<file path="src/rtl/acc_reg.sv">
// acc_reg: single accumulator register with load/clear/inc/dec/shift/add
// operations, plus zero, negative and carry/borrow flags.
//
// Control: wen_i is a one-cycle enable, not a handshake. Whenever wen_i is
// high on a rising clock edge, the operation on op_i is applied once on that
// edge. The result and all flags appear on the outputs after that edge. The
// register is always ready, so there is no back-pressure. When wen_i is low,
// or op_i is HOLD, q and all flags keep their values.
// rst_i is synchronous and wins over wen_i/op_i on the same edge.
module acc_reg #(
    parameter int                WIDTH     = 8,
    parameter logic [WIDTH-1:0]  RESET_VAL = '0
) (
    input  logic             clk_i,
    input  logic             rst_i,
    input  logic             wen_i,
    input  logic [2:0]       op_i,
    input  logic [WIDTH-1:0] d_i,
    input  logic             cin_i,
    output logic [WIDTH-1:0] q_o,
    output logic             z_o,
    output logic             n_o,
    output logic             c_o
);

    localparam logic [2:0] op_hold = 3'b000;
    localparam logic [2:0] op_load = 3'b001;
    localparam logic [2:0] op_clr  = 3'b010;
    localparam logic [2:0] op_inc  = 3'b011;
    localparam logic [2:0] op_dec  = 3'b100;
    localparam logic [2:0] op_shl  = 3'b101;
    localparam logic [2:0] op_shr  = 3'b110;
    localparam logic [2:0] op_add  = 3'b111;

    localparam logic [WIDTH-1:0] one      = {{(WIDTH-1){1'b0}}, 1'b1};
    localparam logic [WIDTH-1:0] all_ones = {WIDTH{1'b1}};

    logic [WIDTH-1:0] q_r;
    logic             z_r;
    logic             n_r;
    logic             c_r;

    logic [WIDTH-1:0] q_next;
    logic             c_next;
    logic             upd;
    logic [WIDTH:0]   add_sum;

    // ADD is evaluated one bit wider so the carry-out lands in the top bit.
    assign add_sum = {1'b0, q_r} + {1'b0, d_i} + {{WIDTH{1'b0}}, cin_i};

    // Next register value and carry for the selected operation.
    // upd is low for HOLD so that flags are left alone as well.
    always_comb begin
        q_next = q_r;
        c_next = c_r;
        upd    = 1'b0;
        if (wen_i) begin
            unique case (op_i)
                op_hold: begin
                    upd = 1'b0;
                end
                op_load: begin
                    upd    = 1'b1;
                    q_next = d_i;
                    c_next = 1'b0;
                end
                op_clr: begin
                    upd    = 1'b1;
                    q_next = '0;
                    c_next = 1'b0;
                end
                op_inc: begin
                    upd    = 1'b1;
                    q_next = q_r + one;
                    c_next = (q_r == all_ones);
                end
                op_dec: begin
                    upd    = 1'b1;
                    q_next = q_r - one;
                    c_next = (q_r == '0);
                end
                op_shl: begin
                    upd    = 1'b1;
                    q_next = {q_r[WIDTH-2:0], cin_i};
                    c_next = q_r[WIDTH-1];
                end
                op_shr: begin
                    upd    = 1'b1;
                    q_next = {cin_i, q_r[WIDTH-1:1]};
                    c_next = q_r[0];
                end
                op_add: begin
                    upd    = 1'b1;
                    q_next = add_sum[WIDTH-1:0];
                    c_next = add_sum[WIDTH];
                end
                default: begin
                    upd = 1'b0;
                end
            endcase
        end
    end

    // State update: reset first, then an enabled non-HOLD operation.
    // z/n are derived from the value being written, never from the old q.
    always_ff @(posedge clk_i) begin
        if (rst_i) begin
            q_r <= RESET_VAL;
            c_r <= 1'b0;
            z_r <= (RESET_VAL == '0);
            n_r <= RESET_VAL[WIDTH-1];
        end else if (upd) begin
            q_r <= q_next;
            c_r <= c_next;
            z_r <= (q_next == '0);
            n_r <= q_next[WIDTH-1];
        end
    end

    assign q_o = q_r;
    assign z_o = z_r;
    assign n_o = n_r;
    assign c_o = c_r;

endmodule

</file>
<file path="config.mk">
export PLATFORM = asap7
export DESIGN_NAME = acc_reg
export DESIGN_NICKNAME = d
export VERILOG_FILES = /design/src/rtl/acc_reg.sv
export SDC_FILE = /design/constraint.sdc
export NUM_CORES = 1
export LEC_CHECK = 0
export ABC_AREA = 1
export BUFFER_PORTS_ARGS = -buffer_cell BUFx4_ASAP7_75t_R
export CAP_MARGIN = 40
export CORE_ASPECT_RATIO = 0.9
export CORE_MARGIN = 2
export CORE_UTILIZATION = 25
export CORNER = TC
export DETAILED_ROUTE_END_ITERATION = 8
export MAX_ROUTING_LAYER = M5
export PLACE_DENSITY = 0.49
export REMOVE_ABC_BUFFERS = 1
export SLEW_MARGIN = 40
export SYNTH_ARGS = -nofsm -noshare
export SYNTH_HDL_FRONTEND = slang
export SYNTH_SLANG_ARGS = --single-unit
</file>
<file path="constraint.sdc">
# times in ps, capacitances in fF
create_clock -name clk_i -period 600 [get_ports clk_i]
set_clock_uncertainty 15 [all_clocks]
set_input_delay 0 -clock clk_i [delete_from_list [all_inputs] [get_ports clk_i]]
set_output_delay 0 -clock clk_i [all_outputs]
set_load 0.5 [all_outputs]
</file>
* Word level (Yosys, flattened, before mapping)
Index checks and enable logic that the tools add are counted.
** Storage, ports and cells
- RAM bits :: 0
- Output and inout port bits :: 11
- Latch bits :: 0
- Word-level logic and storage cells :: 28
- Memories :: 0
- Bits of input ports :: 15
- Register bits :: 11
- ROM bits :: 0
** Cells by class
- Muxes and demuxes :: 5
- Reductions and logical operators :: 7
- Bitwise gates (word level) :: 0
- $add $sub $neg :: 4
- $lt $le $gt $ge :: 0
- Div/mod/pow operators :: 0
- Shift-type cells :: 0
- $mul :: 0
- Equality and inequality tests :: 8
** Operators by type and width (number)
- $pmux 8 s7 :: 1
- $logic_not 8->1 :: 2
- $eq 3x3->1 const B :: 4
- $add 8x8->9 :: 1
- $add 9x1->9 :: 1
- $add 8x1->8 const B :: 1
- $eq 8x8->1 const B :: 1
- $mux 8 :: 1
- $sub 8x1->8 const B :: 1
- $reduce_or 7->1 :: 1
- $eq 3x2->1 const B :: 2
- $pmux 1 s6 :: 1
- $reduce_bool 6->1 :: 1
- $eq 3x1->1 const B :: 1
- $logic_not 3->1 :: 1
- $reduce_and 3->1 :: 1
- $pmux 1 s2 :: 1
- $reduce_or 2->1 :: 1
- $mux 1 :: 1

* Depth between registers and ports, before layout
Gate-level depths: netlist of the first run.
- Depth in word-level cells :: 5
- Gate-level depth with buffers :: 17

* Least setup slack after synthesis of the first run
OpenSTA, ideal clock, no wires.
- Path type :: register to register
- Start point :: register q_r[0] (netlist: q_o[0])
- End point :: register z_r (netlist: z_o)
- Required time :: 564.2 ps
- Cell stages (with the launch flop) :: 18
- Arrival :: 389.5 ps
- Setup time :: 20.8 ps
- Slack :: 174.8 ps
- Cell sequence :: DFFHQNx1 -> BUFx2 -> INVx1 -> FAx1 -> INVx1 -> FAx1 -> INVx1 -> FAx1 -> INVx1 -> NAND2x1 -> NAND2x1 -> NOR3x1 -> OAI21x1 -> AOI21x1 -> NAND2x1 -> AOI21x1 -> NAND2x1 -> OAI21x1
** On the way
- Longest elaborated chain between the ends :: 5
- Elaborated cells between the ends (all ways) :: 7
** Ends and longest elaborated chain
- from (decl) :: line 38 : logic [WIDTH-1:0] q_r;
- from (signal assigned) :: line 113 : q_r <= q_next;
- $add 8x8->9 :: line 49 : assign add_sum = {1'b0, q_r} + {1'b0, d_i} + {{WIDTH{1'b0}}, cin_i};
- $add 9x1->9 :: line 49
- $pmux 8 s7 :: line 58 : unique case (op_i)
- $mux 8 * :: line 57 : if (wen_i) begin
- $logic_not 8->1 * :: line 115 : z_r <= (q_next == '0);
- to (signal assigned) :: line 110 : z_r <= (RESET_VAL == '0);
- to (signal assigned) :: line 115
- to (decl) :: line 39 : logic z_r;
Every way passes the cells marked *; elsewhere a longest branch is shown, timed or not.
A chain may end at the register's enable or synchronous reset.

* Worst setup path after layout of the first run
Ends and elaborated chain as after synthesis.

==> results by group, run 1 <==
Worst setup path
  – Crit Path Max Fanout: 6
  – FF-to-FF Start: q_o[0]$_SDFFE_PP0P_
  – Crit path DAT: 480 ps
  – Top cell family by delay on the critical path: adder cells
  – Reg2Reg Capture Point: z_o$_SDFFE_PP1P_
  – CP max-delay cell: DFFHQNx1
  – CP Launch Point: q_o[0]$_SDFFE_PP0P_
  – Worst setup SP type: register
  – Required time worst endpoint: ~630 ps
  – Reg2Reg Setup Slack: around 150 ps
  – R2R depth: 16
  – CP Depth: 16
  – Slowest Stage Delay on Critical Path: a little over 80 ps
  – WP buf/inv: 4
  – Critical path class: reg -> reg
  – CP endpoint: z_o$_SDFFE_PP1P_
  – Crit. End Element: register
  – Cells along the critical path: INVx1 -> FAx1 -> INVx1 -> FAx1 -> INVx1 -> FAx1 -> INVx1 -> NAND2x1 -> NAND2x1 -> NOR3x1 -> OAI21x1 -> AOI21x1 -> NAND2x1 -> AOI21x1 -> NAND2x1 -> OAI21x1

STA
  – Fin. Hold Viols: 0
  – Final setup margin: around 150 ps
  – Final Critical Period: between 400 and 500 ps
  – Max-slew headroom: roughly 66%
  – Period utilisation layout: 75.3%
  – RSZ-0062 raised after global routing: false
  – Fin. max-slew vios: 0
  – Slew @ Worst Pin: between 100 and 150 ps
  – Count of final setup violators: 0
  – Total Neg Setup Slack: 0 ps
  – F_max: around 2.2 GHz

Placed design
  – Dpl ws: 144 ps
  – DP Area: about 30 sq um
  – DPL Wire Length: roughly 540 microns
  – GPL Wtd Cong: between 0.6 and 0.7
  – Post-Place Cells: 335
  – IO Port Bufs: 25

Floorplan
  – Die area: 204 sq um
  – Initial Util: roughly 26%
  – Io pins: 26
  – Core Area: 102 sq um
  – Die width: roughly 15 microns
  – Die H: approximately 14 microns
  – Core Rows: 35

GRT
  – Vias in the first global route: about 1,900
  – All-Layer GR Usage: 4.82%
  – Largest net degree at the start of global routing: 13
  – Grt ovf: 0
  – First-pass GRT wire length: around 970 microns

Route
  – Pre-antenna DRT Iters: 4
  – Final wirelength: 608 microns
  – WL/cell: 1.78 microns
  – DRC Markers: 0
  – Initial DRC Count: 40
  – Via density: between 5 and 6
  – Via count: between 2,000 and 2,500
  – DRT antenna net count: 0

Synthesis
  – Post-Syn Instances: about 250
  – Seq/Total Area, Yosys: approximately 11%
  – Ys async rst share: 0%
  – Synth Flop Type: DFFHQNx1
  – Synth Register Bits: 10
  – Most common library cells after synthesis: NAND2x1, INVx1, OAI21x1
  – Share of the synthesized area in the top cell type: about 14%
  – Netlist cell types: 32
  – Ranking of synthesized cells by area: NAND2x1, OAI21x1, DFFHQNx1, NOR2x1, AOI21x1
  – Count leader, synth: NAND2x1
  – Yosys warns: 1
  – Post-synth top area cell: NAND2x1
  – Post-Syn Area per Cell: around 0.10 sq um
  – Syn Std Cell Area: 26.3 sq um

CTS
  – Worst-path clk slew: ~14 ps
  – Worst skew pair latency: about 47 ps
  – H-tree levels: 1
  – Resize count post-CTS: 0
  – CTS max path bufs: 2
  – Total CTS buffers: 3
  – Num Clock Sinks: 10
  – Root buffer cell: BUFx4
  – CTS tree: done

Pwr
  – Worst VDD drop: about 0.53 mV
  – Leakage: 23.3 nW
  – Power Density: around 3000 nW/um^2

Finish
  – Fin area: ~31 sq um
  – Share of cells above drive strength 1: around 25%
  – Antenna Cells: 0
  – Final nets: 293
  – Non-Filler Instances: 342
  – Area Growth Syn to Fin: 15.9%
  – FILL cells: between 500 and 600

Min path
  – Hold path depth: 6
  – HP Class: in -> reg

Run status
  – Status: complete, no violations

Flow run
  – Max Cap Viol: 0
[cell families after synthesis]
family          Yosys count  synth area share (%)
compound gates           65                  27.9
buf+inv                  54                  11.2
xor+xnor                 10                  6.09
simple gates            108                  40.6
flops                    10                  11.1
fa+ha+maj                 4                  3.10
[where the power goes]
group          switching (mW)  leakage [nW]  internal, mW  total, mW
clock network         0.00635         0.358       0.00897     0.0153
registers             0.00385          2.26        0.0219     0.0258
logic                  0.0302          20.6        0.0220     0.0522
[how the worst min path moves through the flow]
stage	slack, ps	from	to
2_1_floorplan	-18	rst_i	q_o[3]$_SDFFE_PP0P_
3_3_place_gp	14	rst_i	q_o[6]$_SDFFE_PP0P_
3_5_place_dp	14	rst_i	q_o[6]$_SDFFE_PP0P_
4_1_cts	4	d_i[5]	q_o[5]$_SDFFE_PP0P_
5_1_grt	7	d_i[5]	q_o[5]$_SDFFE_PP0P_
6_report	5	d_i[5]	q_o[5]$_SDFFE_PP0P_
[worst register-to-register path, delay by kind of cell (launching register included)]
family / cells / stage delay (ps)
and+or+nand+nor: 5 / 75
DFF: 1 / 81
buffers and inverters: 4 / 101
AOI/OAI and AO/OA: 4 / 49
adders and majority gates: 3 / 128
[cell usage in the layout (no fill, tap or decap), types with 3 or more instances in the layout]
cell type | netlist | routed
NAND2x1 | 42 | 42
INVx1 | 40 | 40
BUFx4 | 0 | 28
OAI21x1 | 27 | 27
NOR2x1 | 26 | 26
AOI21x1 | 16 | 16
DFFHQNx1 | 10 | 10
XOR2x2 | 8 | 8
AND2x2 | 8 | 8
AO21x1 | 8 | 8
NAND3x1 | 7 | 7
OA21x2 | 7 | 7
AND3x1 | 7 | 7
NOR3x1 | 6 | 6
FAx1 | 4 | 4
BUFx2 | 7 | 4
NAND2x2 | 3 | 3
OR2x2 | 3 | 3
[cell type report]
type | instances | area, sq um | share of cell area (%)
well taps | 70 | 2.04 | 6.69
flip-flops and latches | 10 | 2.92 | 9.56
clock buffers | 3 | 0.306 | 1.00
inverters | 43 | 1.95 | 6.40
multi-input cells | 187 | 20.5 | 67.0
repair buffers | 29 | 2.84 | 9.32
[metrics by stage]
step,utilization (%),hold slack [ps],power (mW)
global placement,29.5,13.6,0.0786
floorplan,-,-17.7,0.0660
finish,30.1,4.68,0.0933
global route,30.1,6.89,0.0974
CTS,30.1,3.89,0.0939
detailed placement,29.5,13.8,0.0785
[sequential cells by signal (all words and copies together), names as in the netlist]
name and flops:
q_o 8, c_o 1, z_o 1
[per-layer routing]
layer	track usage, %	wire [microns]	vias up
M5	1.57	30	0
M3	6.87	287	82
M2	8.96	253	1098
M6	-	0	0
M1	-	-	837
M7	-	0	-
M4	0.631	37	20
[timing repair]
item,in CTS,in global routing
hold buffers,4,0
hold endpoints to repair,7,0
setup buffers,0,0
(Power assumes the default switching activity.)
==> run 2, diff against run 1 <==
==> constraint.sdc (replaced) <==
# times in ps, capacitances in fF
create_clock -name clk_i -period 420 [get_ports clk_i]
set_clock_uncertainty 15 [all_clocks]
set_input_delay 0 -clock clk_i [delete_from_list [all_inputs] [get_ports clk_i]]
set_output_delay 0 -clock clk_i [all_outputs]
set_load 0.5 [all_outputs]
==> run 2 against run 1 <==
  * Final cell count grew 2.3%
  * Sequential share of layout area fell by 0.22 points
  * Wire length rose by 4.8%
==> results by group, run 2 (synthesized netlist as in run 1, its figures left out) <==
Worst setup path
  – Crit Path Max Fanout: 3
  – Slowest Stage Delay on Critical Path: 58 ps
  – CP max-delay cell: FAx1
  – WP buf/inv: 4
  – Cells along the critical path: INVx1 -> FAx1 -> INVx1 -> FAx1 -> INVx1 -> FAx1 -> INVx1 -> NAND2x1 -> NAND2x1 -> NOR3x1 -> OAI21x1 -> AOI21x1 -> NAND2x1 -> AOI21x1 -> NAND2x1 -> OAI21x1
  – Worst setup SP type: register
  – Required time worst endpoint: 449 ps
  – Top cell family by delay on the critical path: adder cells
  – Crit path DAT: 419 ps
  – Crit. End Element: register
  – Critical path class: reg -> reg

STA
  – F_max: about 2.6 GHz
  – RSZ-0062 raised after global routing: false
  – Fin. max-slew vios: 0
  – Max-slew headroom: 70.5%
  – Slew @ Worst Pin: approximately 94 ps
  – Count of final setup violators: 0
  – Fin. Hold Viols: 0
  – Final Critical Period: 390 ps
  – Period utilisation layout: ~93%

Placed design
  – DP Area: between 30 and 40 sq um
  – DPL Wire Length: ~550 microns
  – Post-Place Cells: approximately 340
  – GPL Wtd Cong: 0.623
  – IO Port Bufs: 25

GRT
  – Vias in the first global route: slightly below 2,000
  – Grt ovf: 0
  – Largest net degree at the start of global routing: 13
  – All-Layer GR Usage: under 10%
  – First-pass GRT wire length: between 900 and 1000 microns

Floorplan
  – Core Rows: 35
  – Die area: 204 sq um
  – Initial Util: around a quarter
  – Core Area: a little over 100 sq um
  – Io pins: 26
  – Die width: about 15 microns
  – Die H: roughly 14 microns

CTS
  – Worst skew pair latency: a little under 50 ps
  – CTS tree: done
  – Resize count post-CTS: 0
  – Worst-path clk slew: around 16 ps
  – CTS max path bufs: 2
  – Hold buffer count at cts: 5
  – H-tree levels: 1
  – Total CTS buffers: 3
  – Root buffer cell: BUFx4
  – Setup Buffers After CTS: 0
  – Num Clock Sinks: 10

Flow run
  – Max Cap Viol: 0

Pwr
  – P_int: approximately 82 uW
  – Combinational fraction of design power: 56.5%
  – Clock share of power: 19.6%
  – Sequential share of power: between 20% and 30%
  – Leakage: 24.4 nW
  – Power Density: about 4500 nW/um^2
  – NetSw: roughly 60 uW
  – Worst VDD drop: roughly 0.81 mV
  – Switching Fraction: a little over two fifths

Finish
  – FILL cells: 500
  – Non-Filler Instances: between 300 and 400
  – Commonest non-fill, non-tap cells in the layout: NAND2x1, INVx1, BUFx4, OAI21x1, NOR2x1
  – Max FFs per register: 8
  – Final nets: 300
  – Area Growth Syn to Fin: 18.6%
  – Fin area: 31.2 sq um
  – Antenna Cells: 0
  – Share of cells above drive strength 1: 27.5%
  – Commonest non-fill, non-tap cell in the layout: NAND2x1

Route
  – Via density: 5.87
  – Pre-antenna DRT Iters: 2
  – Via count: 2,055
  – Initial DRC Count: 19
  – DRT antenna net count: 0
  – Top layer reached by signal wires: M5
  – WL/cell: ~1.8 microns
  – Routed wl M4: 32 microns
  – M3 WL: ~300 microns
  – DRC Markers: 0
  – M2 Wirelength: between 200 and 300 microns
  – Final wirelength: between 600 and 700 microns

Run status
  – Status: complete, no violations

Min path
  – HP Class: in -> reg
-- run 2: layer usage --
metal | up-vias | global-route usage, %
M1 | 851 | -
M2 | 1110 | 9.16
M3 | 75 | 6.94
M4 | 19 | 0.612
M5 | 0 | 1.51
M6 | 0 | -
M7 | - | -
-- run 2: worst min-delay path, stage by stage --
cell and delay [ps]:
BUFx4 24, AOI22x1 11, NAND2x1 9, AOI21x1 9
OAI21x1 9, AND3x1 15
-- run 2: area by class of cell --
| class | count | area (sq um) | share of cell area (%) |
|---|---|---|---|
| clock buffer | 4 | 0.423 | 1.35 |
| inverter | 43 | 1.95 | 6.26 |
| multi-input combinational | 187 | 20.5 | 65.5 |
| sequential | 10 | 2.92 | 9.34 |
| tap | 70 | 2.04 | 6.54 |
| timing repair buffer | 36 | 3.44 | 11.0 |
-- run 2: path summary, 6_finish.rpt --
check / startpoint / to / slack [ps] / depth (start not counted)
max: q_o[0]$_SDFFE_PP0P_ / z_o$_SDFFE_PP1P_ / 30 / 16
min: d_i[5] / q_o[5]$_SDFFE_PP0P_ / 2 / 6
max reg2reg: q_o[0]$_SDFFE_PP0P_ / z_o$_SDFFE_PP1P_ / 30 / 16
min reg2reg: c_o$_SDFFE_PP0P_ / c_o$_SDFFE_PP0P_ / 53 / 2
-- run 2: per-stage QoR --
| step | worst slack, ps | total power [mW] | hold WS, ps | utilization (%) | setup TNS, ps |
|---|---|---|---|---|---|
| 2_1_floorplan | -5.25 | 0.0943 | -17.7 | - | -5.25 |
| 3_3_place_gp | 36.4 | 0.114 | 13.8 | 30.0 | 0 |
| 3_5_place_dp | 28.0 | 0.114 | 13.9 | 30.0 | 0 |
| 4_1_cts | 29.4 | 0.142 | 1.12 | 30.8 | 0 |
| 5_1_grt | 9.12 | 0.147 | 6.59 | 30.8 | 0 |
| 6_report | 29.8 | 0.142 | 2.17 | 30.8 | 0 |
-- run 2: power by group through the flow --
stage,clock network [mW],registers [mW],logic (mW)
floorplan,0,0.0365,0.0577
global placement,0,0.0347,0.0798
detailed placement,0,0.0348,0.0796
CTS,0.0277,0.0339,0.0807
global route,0.0285,0.0341,0.0844
finish,0.0277,0.0339,0.0801
==> run 3, diff against run 2 <==
--- a/config.mk
+++ b/config.mk
@@ -10,11 +10,11 @@
 export CAP_MARGIN = 40
 export CORE_ASPECT_RATIO = 0.9
 export CORE_MARGIN = 2
-export CORE_UTILIZATION = 25
+export CORE_UTILIZATION = 50
 export CORNER = TC
 export DETAILED_ROUTE_END_ITERATION = 8
 export MAX_ROUTING_LAYER = M5
-export PLACE_DENSITY = 0.49
+export PLACE_DENSITY = 0.78
 export REMOVE_ABC_BUFFERS = 1
 export SLEW_MARGIN = 40
 export SYNTH_ARGS = -nofsm -noshare
==> run 3 against run 2 <==
  * Register-to-register slack improved by 3 ps
  * Utilization increased by 31 points
  * Sequential power is 2% higher
  * Critical path depth unchanged
  * Hold slack gained 1.3 ps
  * First-iteration DRC count is 100% higher
  * Die area fell by 38%
  * Non-clock buffer count down 4
  * Largest cell class unchanged
  * Largest power group unchanged
==> results by group, run 3 (synthesized netlist as in run 1, its figures left out) <==
Floorplan
  – Core Rows: 24
  – Die area: between 100 and 150 sq um
  – Die width: about 12 microns
  – Io pins: 26
  – Core Area: between 40 and 50 sq um
  – Die H: about 11 microns
  – Initial Util: a little over half

CTS
  – Setup Buffers After CTS: 0
  – CTS max path bufs: 2
  – Num Clock Sinks: 10
  – Hold buffer count at cts: 3
  – CTS tree: done
  – Resize count post-CTS: 0
  – Worst-path clk slew: approximately 18 ps
  – Total CTS buffers: 3
  – H-tree levels: 1
  – Worst skew pair latency: approximately 38 ps
  – Root buffer cell: BUFx2

Worst setup path
  – Top cell family by delay on the critical path: adder cells
  – Crit path DAT: around 400 ps
  – Required time worst endpoint: 439 ps
  – CP endpoint: z_o$_SDFFE_PP1P_
  – Reg2Reg Setup Slack: roughly 32 ps
  – WP buf/inv: 4
  – CP Depth: 16
  – Crit. End Element: register
  – Critical path class: reg -> reg
  – Slowest Stage Delay on Critical Path: 59 ps
  – Cells along the critical path: INVx1 -> FAx1 -> INVx1 -> FAx1 -> INVx1 -> FAx1 -> INVx1 -> NAND2x1 -> NAND2x1 -> NOR3x1 -> OAI21x1 -> AOI21x1 -> NAND2x1 -> AOI21x1 -> NAND2x1 -> OAI21x1
  – FF-to-FF Start: q_o[0]$_SDFFE_PP0P_
  – R2R depth: 16
  – Reg2Reg Capture Point: z_o$_SDFFE_PP1P_
  – Worst setup SP type: register
  – CP max-delay cell: FAx1
  – Crit Path Max Fanout: 3
  – CP Launch Point: q_o[0]$_SDFFE_PP0P_

STA
  – Slew @ Worst Pin: 89.0 ps
  – Fin. max-slew vios: 0
  – Final setup margin: roughly 32 ps
  – Period utilisation layout: between 90 and 100%
  – Fin. Hold Viols: 0
  – F_max: between 2 and 3 GHz
  – Hold slack: around 3.4 ps
  – Max-slew headroom: 72.2%
  – Final Critical Period: just under 400 ps
  – Count of final setup violators: 0
  – RSZ-0062 raised after global routing: false

GRT
  – First-pass GRT wire length: ~900 microns
  – All-Layer GR Usage: between 6 and 7%
  – Largest net degree at the start of global routing: 13
  – Vias in the first global route: approximately 1,900
  – Grt ovf: 0

Placed design
  – DPL Wire Length: 473 microns
  – GPL Wtd Cong: 0.621
  – Dpl ws: roughly 32 ps
  – IO Port Bufs: 25

Route
  – Initial DRC Count: 38
  – Pre-antenna DRT Iters: 3
  – DRT antenna net count: 0
  – Via count: just over 2,000
  – Via density: ~6.2
  – WL/cell: ~1.7 microns
  – DRC Markers: 0
  – Final wirelength: between 500 and 600 microns

Flow run
  – Max Cap Viol: 0

Finish
  – Final nets: around 300
  – Commonest non-fill, non-tap cell in the layout: NAND2x1
  – Antenna Cells: 0
  – Share of cells above drive strength 1: 26.2%
  – Area Growth Syn to Fin: 14.2%
  – Commonest non-fill, non-tap cells in the layout: NAND2x1, INVx1, OAI21x1, NOR2x1, BUFx4
  – Max FFs per register: 8
  – Util after Layout: 61.4%
  – FILL cells: between 200 and 300

Pwr
  – Power Density: 4270 nW/um^2
  – Leakage: between 20 and 25 nW
  – Worst VDD drop: around 0.90 mV

Run status
  – Status: complete, no violations

Min path
  – HP Class: in -> reg
==> run 3: stage by stage <==
step | instance area (sq um) | instances | TNS (ps) | power, mW
finish | 30.1 | 323 | 0 | 0.128
global route | 30.1 | 323 | 0 | 0.133
CTS | 30.1 | 323 | 0 | 0.129
detailed placement | 29.6 | 317 | 0 | 0.113
global placement | 29.6 | 317 | 0 | 0.112
floorplan | 25.3 | 240 | -5.25 | 0.0943
==> run 3: final cells by class <==
cell class	count	area [sq um]	area share (%)
clock buffer	3	0.219	0.727
inverter	43	1.95	6.50
multi-input combinational	187	20.5	68.0
sequential	10	2.92	9.70
tap	48	1.40	4.66
timing repair buffer	32	3.12	10.4
==> run 3: worst reg2reg max path, delay by kind of cell (launching register included) <==
kind	cells	stage delay, ps
AO/OA/AOI/OAI	4	49
adder cells (fa/ha/maj)	3	119
buffers and inverters	4	71
flip-flops	1	56
AND/OR/NAND/NOR	5	74
==> run 3: layer usage <==
layer	vias to the layer above	GRT usage (%)	routed length [microns]
M2	1076	11.6	214
M5	0	1.78	19
M1	843	-	-
M7	-	-	0
M6	0	-	0
M3	79	10.9	271
M4	19	1.32	44
==> run 3: how the worst min path moves through the flow <==
stage	slack [ps]	to	from	depth (start not counted)
after floorplan	-18	q_o[3]$_SDFFE_PP0P_	rst_i	1
after global placement	13	q_o[4]$_SDFFE_PP0P_	rst_i	2
after detailed placement	13	q_o[6]$_SDFFE_PP0P_	rst_i	2
after CTS	0.6	q_o[5]$_SDFFE_PP0P_	rst_i	4
after global routing	4	q_o[5]$_SDFFE_PP0P_	rst_i	4
final	3	q_o[5]$_SDFFE_PP0P_	rst_i	4
==> run 3: power breakdown <==
| part | internal (mW) | switching, mW | total [mW] |
|---|---|---|---|
| clock network | 0.00735 | 0.00875 | 0.0161 |
| registers | 0.0312 | 0.00351 | 0.0347 |
| logic | 0.0324 | 0.0451 | 0.0776 |
